**config.mk**
```make
export PLATFORM = ihp-sg13g2
export DESIGN_NAME = sp1_rrmux
export DESIGN_NICKNAME = d
export VERILOG_FILES = /design/src/rtl/sp1_rrmux_pkg.sv /design/src/rtl/sp1_rrarb.sv /design/src/rtl/sp1_rrmux.sv
export SDC_FILE = /design/constraint.sdc
export NUM_CORES = 1
export LEC_CHECK = 0
export BUFFER_PORTS_ARGS = -buffer_cell sg13g2_buf_2
export CELL_PAD_IN_SITES_DETAIL_PLACEMENT = 1
export CELL_PAD_IN_SITES_GLOBAL_PLACEMENT = 1
export CORE_MARGIN = 20
export CORE_UTILIZATION = 37
export CTS_BUF_LIST = sg13g2_buf_2
export CTS_CLUSTER_DIAMETER = 50
export CTS_CLUSTER_SIZE = 8
export DETAILED_ROUTE_END_ITERATION = 16
export PLACE_DENSITY_LB_ADDON = 0.25
export SLEW_MARGIN = 30
export SYNTH_ARGS = -nofsm -noshare
export SYNTH_HDL_FRONTEND = slang
export SYNTH_SLANG_ARGS = --single-unit
```
**constraint.sdc**
```tcl
create_clock -name clk -period 1.4 [get_ports clk]
set_input_delay 0.28 -clock clk [delete_from_list [all_inputs] [get_ports clk]]
set_output_delay 0.28 -clock clk [all_outputs]
set_load 0.01 [all_outputs]
```
**src/rtl/sp1_rrmux_pkg.sv**
```systemverilog
// sp1_rrmux_pkg: arbitration mode constants and elaboration/encoding helpers shared by the rrmux slice.
package sp1_rrmux_pkg;
  localparam int SP1_ARB_RR  = 0;
  localparam int SP1_ARB_FIX = 1;
  function automatic int clog2(input int v);
    int r;
    r = 0;
    for (int i = 0; i < 31; i++) if ((1 << i) < v) r = i + 1;
    return r;
  endfunction
  function automatic logic [2:0] oh2idx(input logic [7:0] oh);
    logic [2:0] r;
    r = '0;
    for (int i = 0; i < 8; i++) r = r | (3'(i) & {3{oh[i]}});
    return r;
  endfunction
endpackage

```
**src/rtl/sp1_rrarb.sv**
```systemverilog
// sp1_rrarb: one-hot round-robin / fixed-priority grant over req, owning the wrap-modulo-N pointer.
module sp1_rrarb
  import sp1_rrmux_pkg::*;
#(
  parameter int N    = 4,
  parameter int MODE = SP1_ARB_RR
) (
  input  logic         clk,
  input  logic         rst,
  input  logic [N-1:0] req,
  input  logic         adv,
  output logic [N-1:0] grant
);
  localparam int SW = clog2(N);
  logic [SW-1:0] ptr_q, ptr_d;
  logic [N-1:0]  rot, rot_g;
  logic [2:0]    gi;
  // Rotate so ptr sits at bit 0, isolate the lowest set bit, rotate back.
  always_comb begin
    rot   = N'({req, req} >> ptr_q);
    rot_g = rot & (~rot + N'(1));
    grant = N'(({rot_g, rot_g} << ptr_q) >> N);
    gi    = oh2idx(8'(grant));
    ptr_d = (MODE == SP1_ARB_FIX) ? '0 : !adv ? ptr_q : (gi == 3'(N - 1)) ? '0 : SW'(gi + 3'd1);
  end
  always_ff @(posedge clk or negedge rst)
    if (!rst) ptr_q <= '0;
    else ptr_q <= ptr_d;
endmodule

```
**src/rtl/sp1_rrmux.sv**
```systemverilog
// sp1_rrmux: registered N-channel arbitrating mux with valid/ready on every channel and on the output.
module sp1_rrmux
  import sp1_rrmux_pkg::*;
#(
  parameter int DW   = 8,
  parameter int N    = 4,
  parameter int SW   = 2,
  parameter int MODE = SP1_ARB_RR
) (
  input  logic            clk,
  input  logic            rst,
  input  logic [N-1:0]    in_valid,
  input  logic [N*DW-1:0] in_data,
  output logic [N-1:0]    in_ready,
  output logic            out_valid,
  output logic [DW-1:0]   out_data,
  output logic [SW-1:0]   out_ch,
  input  logic            out_ready
);
  if (SW != clog2(N)) begin : g_sw_chk
    $error("sp1_rrmux: SW=%0d does not match clog2(N)=%0d", SW, clog2(N));
  end
  logic [N-1:0]  grant;
  logic          take, xfer;
  logic [DW-1:0] mux;
  logic          out_valid_q, out_valid_d;
  logic [DW-1:0] out_data_q, out_data_d;
  logic [SW-1:0] out_ch_q, out_ch_d;
  sp1_rrarb #(.N(N), .MODE(MODE)) u_arb (
    .clk  (clk),
    .rst  (rst),
    .req  (in_valid),
    .adv  (xfer),
    .grant(grant)
  );
  // Ready is masked by rst so nothing is offered while the block is held in reset.
  always_comb begin
    take     = !out_valid_q || out_ready;
    in_ready = grant & {N{take && rst}};
    xfer     = |in_ready;
    mux      = '0;
    for (int i = 0; i < N; i++) mux = mux | (in_data[i*DW +: DW] & {DW{grant[i]}});
    out_valid_d = xfer ? 1'b1 : out_ready ? 1'b0 : out_valid_q;
    out_data_d  = xfer ? mux : out_data_q;
    out_ch_d    = xfer ? SW'(oh2idx(8'(grant))) : out_ch_q;
  end
  always_ff @(posedge clk or negedge rst)
    if (!rst) begin
      out_valid_q <= 1'b0;
      out_data_q  <= '0;
      out_ch_q    <= '0;
    end else begin
      out_valid_q <= out_valid_d;
      out_data_q  <= out_data_d;
      out_ch_q    <= out_ch_d;
    end
  assign out_valid = out_valid_q;
  assign out_data  = out_data_q;
  assign out_ch    = out_ch_q;
endmodule

```
==> impl_metrics.env, run 1 <==
export IMPL_rr_startpoint="u_arb.ptr_q[1]"
export IMPL_synth_avg_cell_area_um2=15.6
export IMPL_fillers=328
export IMPL_synth_top_area_share_pct=35.5
export IMPL_rsz0062_at_grt="no"
export IMPL_crit_cells=6
export IMPL_skew_ns=0.00634
export IMPL_ios=54
export IMPL_syn_area_um2=1790
export IMPL_pwr_share_seq_pct=52.0
export IMPL_holdCritPathClass="input pin to flip-flop"
export IMPL_relSlewSlack_pct=91.0
export IMPL_drv_fanout=0
export IMPL_p_clk_share_pct=9.2
export IMPL_avgRoutedWirePerCell_um=31.6
export IMPL_worst_pin_slew_ns=0.226
export IMPL_drt_pass1_iterations=4
export IMPL_synth_area_leaders="dfrbpq_1, nand4_1, nand3b_1"
export IMPL_insertion_delay_ns=0.17
export IMPL_ys_ff_latch=13
export IMPL_finalNonFillerCells=179
export IMPL_grt_max_degree=9
export IMPL_internal_power_uw=966
export IMPL_critPathTopFamily="buffers and inverters"
export IMPL_overflow=0
export IMPL_p_switching_uw=371
export IMPL_crit_path_max_incr_delay_ns=0.22
export IMPL_fmax_mhz=757
export IMPL_drt_iter0_drc=116
export IMPL_fin_crit_sh_pct=94.4
export IMPL_vias=1179
export IMPL_drv_slew=0
export IMPL_hpwl_mm=4.74
export IMPL_peakVddDrop_mv=8.35
export IMPL_hold_path_end="out_valid"
export IMPL_critPathKind="flip-flop to primary output"
export IMPL_row_count=17
export IMPL_worstHoldPathCells=3
export IMPL_yosysSeqAreaShare_pct=35.5
export IMPL_avgViaCountPerCell=6.59
export IMPL_ff2ff_path_depth=7
export IMPL_swShare_pct=27.7
export IMPL_die_h_um=110
export IMPL_r2r_end="out_data[2]"
export IMPL_clock_sinks=13
export IMPL_crit_path_start_kind="flip-flop"
export IMPL_period_minus_slack_ns=1.32
export IMPL_p_per_area_nw_per_um2=582
export IMPL_endpoint_kind="primary output"
export IMPL_cp_required_ns=1.12
export IMPL_clock_root_buffer="buf_2"
export IMPL_cts_tree="built"
export IMPL_start_util_pct=40.4
export IMPL_startpoint="u_arb.ptr_q[1]"
export IMPL_die_x_um=110
export IMPL_dieArea_um2=12000
export IMPL_critPathMaxFanout=6
export IMPL_routed_wl_mm=5.66
export IMPL_setup_viol=0
export IMPL_cp_arrival_ns=1.04
export IMPL_ys_types=23
export IMPL_rrSetupSlack_ns=0.18
export IMPL_port_buffers=53
export IMPL_path_common_cell="buf_2"
export IMPL_path_cells="buf_2 -> inv_1 -> o21ai_1 -> nand3_1 -> nor2_1 -> buf_2"
export IMPL_synth_top_cell_by_area="dfrbpq_1"
export IMPL_nets=219
export IMPL_final_layout_size_suffix_gt1_share_pct=34.6
export IMPL_cts_reportedPaths_clkPinSlew_ns=0.07
export IMPL_metal2Wirelength_mm=2.80
export IMPL_antenna_cells=0
export IMPL_metal4WireLength_um=164
export IMPL_wl_metal3_mm=2.69
export IMPL_coreArea_um2=4440
export IMPL_taps=0
export IMPL_drv_cap=0
export IMPL_hold_buffers=0
export IMPL_hold_path_startpoint="out_ready"
export IMPL_outcome="completed"
export IMPL_routabilityCongestion=0.571
export IMPL_postRouteAntennaNets=0
export IMPL_finalHoldViolCount=0
export IMPL_area_growth_syn_to_layout_pct=28.1
export IMPL_drc=0
export IMPL_ys_warnings_count=1
export IMPL_dpl_cell_count=173
export IMPL_cp_num_buf_inv=3
export IMPL_grt_antenna_before_repair=0
export IMPL_combPwrFrac_pct=38.7
export IMPL_cpMaxStageDelayCell="dfrbpq_2"
export IMPL_grt_pass1_vias=1225
export IMPL_syn_inst=115
export IMPL_grt_use_total_pct=6.48
export IMPL_htree_levels=1
export IMPL_cts_buffers_inserted=3
export IMPL_syn_nets=154
export IMPL_setup_tns_ns=0
export IMPL_grt_pass1_wl_mm=8.65
export IMPL_leakage_uw=0.127
export IMPL_cts_path_max_buffers=2
==> cells by family (layout without fill, tap and decap cells) <==
group	Yosys count	count (layout)	synth area share [%]
AO/OA/AOI/OAI	15	15	9.60
buffers and inverters	19	83	11.2
flip-flops	13	13	35.5
multiplexers	8	8	8.09
AND/OR/NAND/NOR	60	60	35.6
==> power by group through the flow <==
stage / Sequential (µW) / Clock [µW] / Combinational (µW)
2_1_floorplan: 715 / 0 / 310
3_3_place_gp: 706 / 0 / 496
3_5_place_dp: 706 / 0 / 509
4_1_cts: 698 / 126 / 509
5_1_grt: 709 / 140 / 561
6_report: 695 / 124 / 518
==> Yosys cell counts <==
library cell  instances
nand4_1              24
nand3b_1             16
dfrbpq_1             13
mux2_1                8
buf_2                 7
inv_1                 6
a21o_1                5
buf_4                 4
nand2b_1              4
nor2_1                4
a21oi_1               3
a221oi_1              3
nor3_1                3
o21ai_1               3
buf_8                 2
nand2_1               2
nand3_1               2
a22oi_1               1
and2_1                1
nand2_2               1
nor2b_1               1
nor4_1                1
or2_1                 1
==> how the worst max path moves through the flow <==
stage | to | slack [ns]
after floorplan | in_ready[0] | 0.36
after global placement | out_data[5] | 0.11
after detailed placement | out_data[2] | 0.06
after CTS | in_ready[0] | 0.0005
after global routing | in_ready[0] | 0.006
final | in_ready[3] | 0.08
==> per-layer routing <==
layer   track usage, %  up-vias  share of wire, %
Metal5               0        -                 0
Metal4           0.197        0               2.9
Metal3            10.3       40                48
Metal2            16.2      566                49
Metal1               -      573                 -
==> what timing repair did <==
| item | in CTS | in global routing |
|---|---|---|
| gates resized for setup | 0 | 3 |
| setup endpoints to repair | 0 | 7 |
| setup buffers | 0 | 2 |
==> worst register-to-register path, stage delays in order (launching register included) <==
cell	delay [ns]
dfrbpq_2	0.22
buf_2	0.11
inv_1	0.07
a221oi_1	0.18
buf_1	0.18
nand3b_1	0.11
nand4_1	0.12
mux2_1	0.14
==> cells in the final DEF (no fill, tap or decap) <==
cell type and count:
nand2_1 2, a22oi_1 1, nand4_1 24, dfrbpq_2 1
nor4_1 1, nand3_1 2, mux2_1 8, a21o_1 5
buf_2 59, buf_1 17, or2_1 1, nor3_1 2
nor3_2 1, dfrbpq_1 12, nand2_2 1, nand2b_1 4
a21oi_1 3, nor2b_1 1, o21ai_1 3, a221oi_1 3
nor2_1 4, and2_1 1, inv_1 7, nand3b_1 16
==> sequential cells by signal (all words and copies together), names as in the netlist <==
signal and flops:
out_ch 2, out_data 8, out_valid 1, u_arb.ptr_q 2
==> area by class of cell <==
| cell class | count | area [µm²] | area share, % |
|---|---|---|---|
| Sequential cell | 13 | 639 | 27.8 |
| Timing Repair Buffer | 73 | 631 | 27.5 |
| Clock buffer | 3 | 27.2 | 1.18 |
| Multi-Input combinational cell | 83 | 963 | 41.9 |
| Clock inverter | 1 | 5.44 | 0.237 |
| Inverter | 6 | 32.7 | 1.42 |
==> stage by stage <==
step                      cell area, µm²  hold WS (ns)  util [%]  total power (µW)  worst slack [ns]
after floorplan                     1790         0.317         -              1030             0.364
after global placement              2240         0.300      50.4              1200             0.107
after detailed placement            2240         0.304      50.4              1210            0.0611
after CTS                           2270         0.313      51.2              1330          0.000523
after global routing                2300         0.310      51.8              1410           0.00565
final                               2300         0.315      51.8              1340            0.0784
(Power assumes the default switching activity.)
==> run 2, diff against run 1 <==
--- a/config.mk
+++ b/config.mk
@@ -9,7 +9,7 @@
 export CELL_PAD_IN_SITES_DETAIL_PLACEMENT = 1
 export CELL_PAD_IN_SITES_GLOBAL_PLACEMENT = 1
 export CORE_MARGIN = 20
-export CORE_UTILIZATION = 37
+export CORE_UTILIZATION = 35
 export CTS_BUF_LIST = sg13g2_buf_2
 export CTS_CLUSTER_DIAMETER = 50
 export CTS_CLUSTER_SIZE = 8
@@ -18,4 +18,5 @@
 export SLEW_MARGIN = 30
 export SYNTH_ARGS = -nofsm -noshare
 export SYNTH_HDL_FRONTEND = slang
+export SYNTH_HIERARCHICAL = 1
 export SYNTH_SLANG_ARGS = --single-unit
==> run 2 against run 1 <==
  * The flow now finishes with violations (setup timing)
  * Core utilization is 2.4 points higher
  * First-iteration DRC count is 59% lower
  * Final area is 1.7% higher
  * Via count is 14% lower
  * Power is 48% higher
  * Sequential share of layout area is 0.40 points lower
  * Worst hold slack better by 0.017 ns
  * Combinational power is 97% higher
  * Wire length is 4.9% lower
  * Area after synthesis is 11% lower
  * Critical endpoint is now out_data[4]
==> impl_metrics.env, run 2 <==
export IMPL_outcome="complete, but fails checks"
export IMPL_violations="setup timing"
export IMPL_ys_types=23
export IMPL_drv_cap=0
export IMPL_grt_antenna_before_repair=0
export IMPL_drt_iter0_drc=48
export IMPL_ys_warnings_count=4
export IMPL_skew_ns=0.000676
export IMPL_syn_nets=141
export IMPL_finalPower_uw=1970
export IMPL_antenna_cells=0
export IMPL_p_per_area_nw_per_um2=843
export IMPL_drv_fanout=0
export IMPL_fmax_mhz=702
export IMPL_clock_root_buffer="buf_2"
export IMPL_cts_buffers_inserted=3
export IMPL_peakVddDrop_mv=8.77
export IMPL_dpl_cell_count=172
export IMPL_grt_use_total_pct=6.56
export IMPL_ys_ff_latch=13
export IMPL_die_h_um=108
export IMPL_routabilityCongestion=0.536
export IMPL_fin_ws_ns=-0.0255
export IMPL_synth_top_cell_by_area="dfrbpq_1"
export IMPL_fin_util_pct=54.2
export IMPL_yosysMostFrequentCell="a22oi_1"
export IMPL_worstHoldPathCells=1
export IMPL_mostFrequentLayoutCell="buf_2"
export IMPL_cp_required_ns=1.46
export IMPL_hold_path_startpoint="out_data[1]"
export IMPL_dieArea_um2=11600
export IMPL_ios=54
export IMPL_setup_viol=9
export IMPL_overflow=0
export IMPL_syn_inst=102
export IMPL_critPathKind="flip-flop to flip-flop"
export IMPL_synth_ff_type="dfrbpq_1"
export IMPL_syn_area_um2=1600
export IMPL_drv_slew=0
export IMPL_nets=224
export IMPL_final_cell_mix="buf_2, buf_1, a22oi_1"
export IMPL_synth_area_leaders="dfrbpq_1, mux2_1, a22oi_1"
export IMPL_largest_register_ffs=8
export IMPL_synth_top_area_share_pct=39.8
export IMPL_rsz0062_at_grt="yes"
export IMPL_drc=0
export IMPL_die_x_um=108
export IMPL_start_util_pct=37.1
export IMPL_worst_pin_slew_ns=0.239
export IMPL_rrSetupSlack_ns=-0.03
export IMPL_vias=1017
export IMPL_cts_tree="built"
export IMPL_taps=0
export IMPL_row_count=17
export IMPL_leakage_uw=0.116
export IMPL_holdCritPathClass="flip-flop to flip-flop"
export IMPL_yosysSeqAreaShare_pct=39.8
export IMPL_routed_wl_mm=5.38
export IMPL_endpoint_kind="flip-flop"
export IMPL_port_buffers=53
export IMPL_finalNonFillerCells=184
export IMPL_ys_top_cells_by_count="a22oi_1, dfrbpq_1, mux2_1, nand2_1"
export IMPL_postRouteAntennaNets=0
export IMPL_hold_path_end="out_data[1]"
export IMPL_r2r_end="out_data[4]"
export IMPL_crit_path_start_kind="flip-flop"
export IMPL_synth_avg_cell_area_um2=15.7
export IMPL_avgViaCountPerCell=5.53
export IMPL_area_growth_syn_to_layout_pct=46.0
export IMPL_drt_pass1_iterations=4
export IMPL_fin_crit_sh_pct=102
export IMPL_rr_startpoint="u_arb/ptr_q[1]"
export IMPL_insertion_delay_ns=0.17
export IMPL_coreArea_um2=4320
export IMPL_htree_levels=1
export IMPL_ff2ff_path_depth=9
export IMPL_cp_arrival_ns=1.49
export IMPL_relSlewSlack_pct=90.5
export IMPL_grt_max_degree=9
export IMPL_period_minus_slack_ns=1.43
export IMPL_critPathMaxFanout=5
export IMPL_finalHoldViolCount=0
export IMPL_avgRoutedWirePerCell_um=29.2
export IMPL_final_layout_size_suffix_gt1_share_pct=40.8
export IMPL_grt_pass1_vias=1169
export IMPL_cts_path_max_buffers=2
export IMPL_grt_pass1_wl_mm=8.19
export IMPL_hpwl_mm=4.46
export IMPL_cts_reportedPaths_clkPinSlew_ns=0.08
export IMPL_clock_sinks=13
run 2: report_power, final:
group	internal, µW	switching [µW]	total, µW
registers	755	72.6	828
logic	543	478	1020
clock network	45.4	78.0	124
run 2: metrics by stage:
stage | area, µm² | setup TNS, ns | hold slack (ns) | setup slack (ns)
after global placement | 2200 | -0.0240 | 0.302 | -0.00401
after floorplan | 1600 | 0 | 0.312 | 0.0699
final | 2340 | -0.181 | 0.332 | -0.0255
after CTS | 2300 | -0.0192 | 0.319 | -0.0141
after global routing | 2340 | -2.11 | 0.337 | -0.158
after detailed placement | 2200 | -0.702 | 0.308 | -0.0766
run 2: worst max path at each step:
stage                        start              to  slack, ns  depth (start not counted)
floorplan              in_valid[1]  u_arb/ptr_q[0]       0.07                         10
global placement       in_valid[0]     out_data[2]     -0.004                          9
detailed placement     in_valid[1]     out_data[6]      -0.08                         10
CTS                 u_arb/ptr_q[1]     in_ready[3]      -0.01                          6
global route        u_arb/ptr_q[1]     out_data[6]      -0.16                          9
finish              u_arb/ptr_q[1]     out_data[4]      -0.03                          9
run 2: routing by layer:
| layer | vias up | track usage (%) | routed length [µm] |
|---|---|---|---|
| Metal5 | - | 0 | 0 |
| Metal4 | 0 | 0 | 57 |
| Metal3 | 10 | 9.75 | 2180 |
| Metal2 | 464 | 17.5 | 3140 |
| Metal1 | 543 | - | - |
run 2: logic make-up after synthesis:
kind of cell | share of synthesized area (%)
compound gates | 20.7
xor+xnor | 0.906
buf+inv | 8.16
flops | 39.8
mux | 11.3
simple gates | 19.1
run 2: critical path: stages, from the launching register on:
cell      delay [ns]
dfrbpq_2        0.23
mux2_1          0.16
a221oi_1        0.16
a21o_1          0.15
buf_1           0.07
or4_1           0.07
nand3_1         0.17
inv_4           0.07
buf_8           0.09
mux2_1          0.16
run 2: final cells by class:
type	count	area (µm²)
Clock buffer	3	27.2
Clock inverter	1	5.44
Fill cell	326	1980
Inverter	6	38.1
Multi-Input combinational cell	77	856
Sequential cell	13	640
Timing Repair Buffer	84	771
run 2: repair_timing:
action | in CTS | in global routing
endpoints found under the setup margin | 15 | 17
setup buffers | 6 | 4
hold endpoints to repair | 0 | 0
cloned | 0 | 0
gates resized for setup | 7 | 6
pin swaps | 3 | 7
hold buffers | 0 | 0
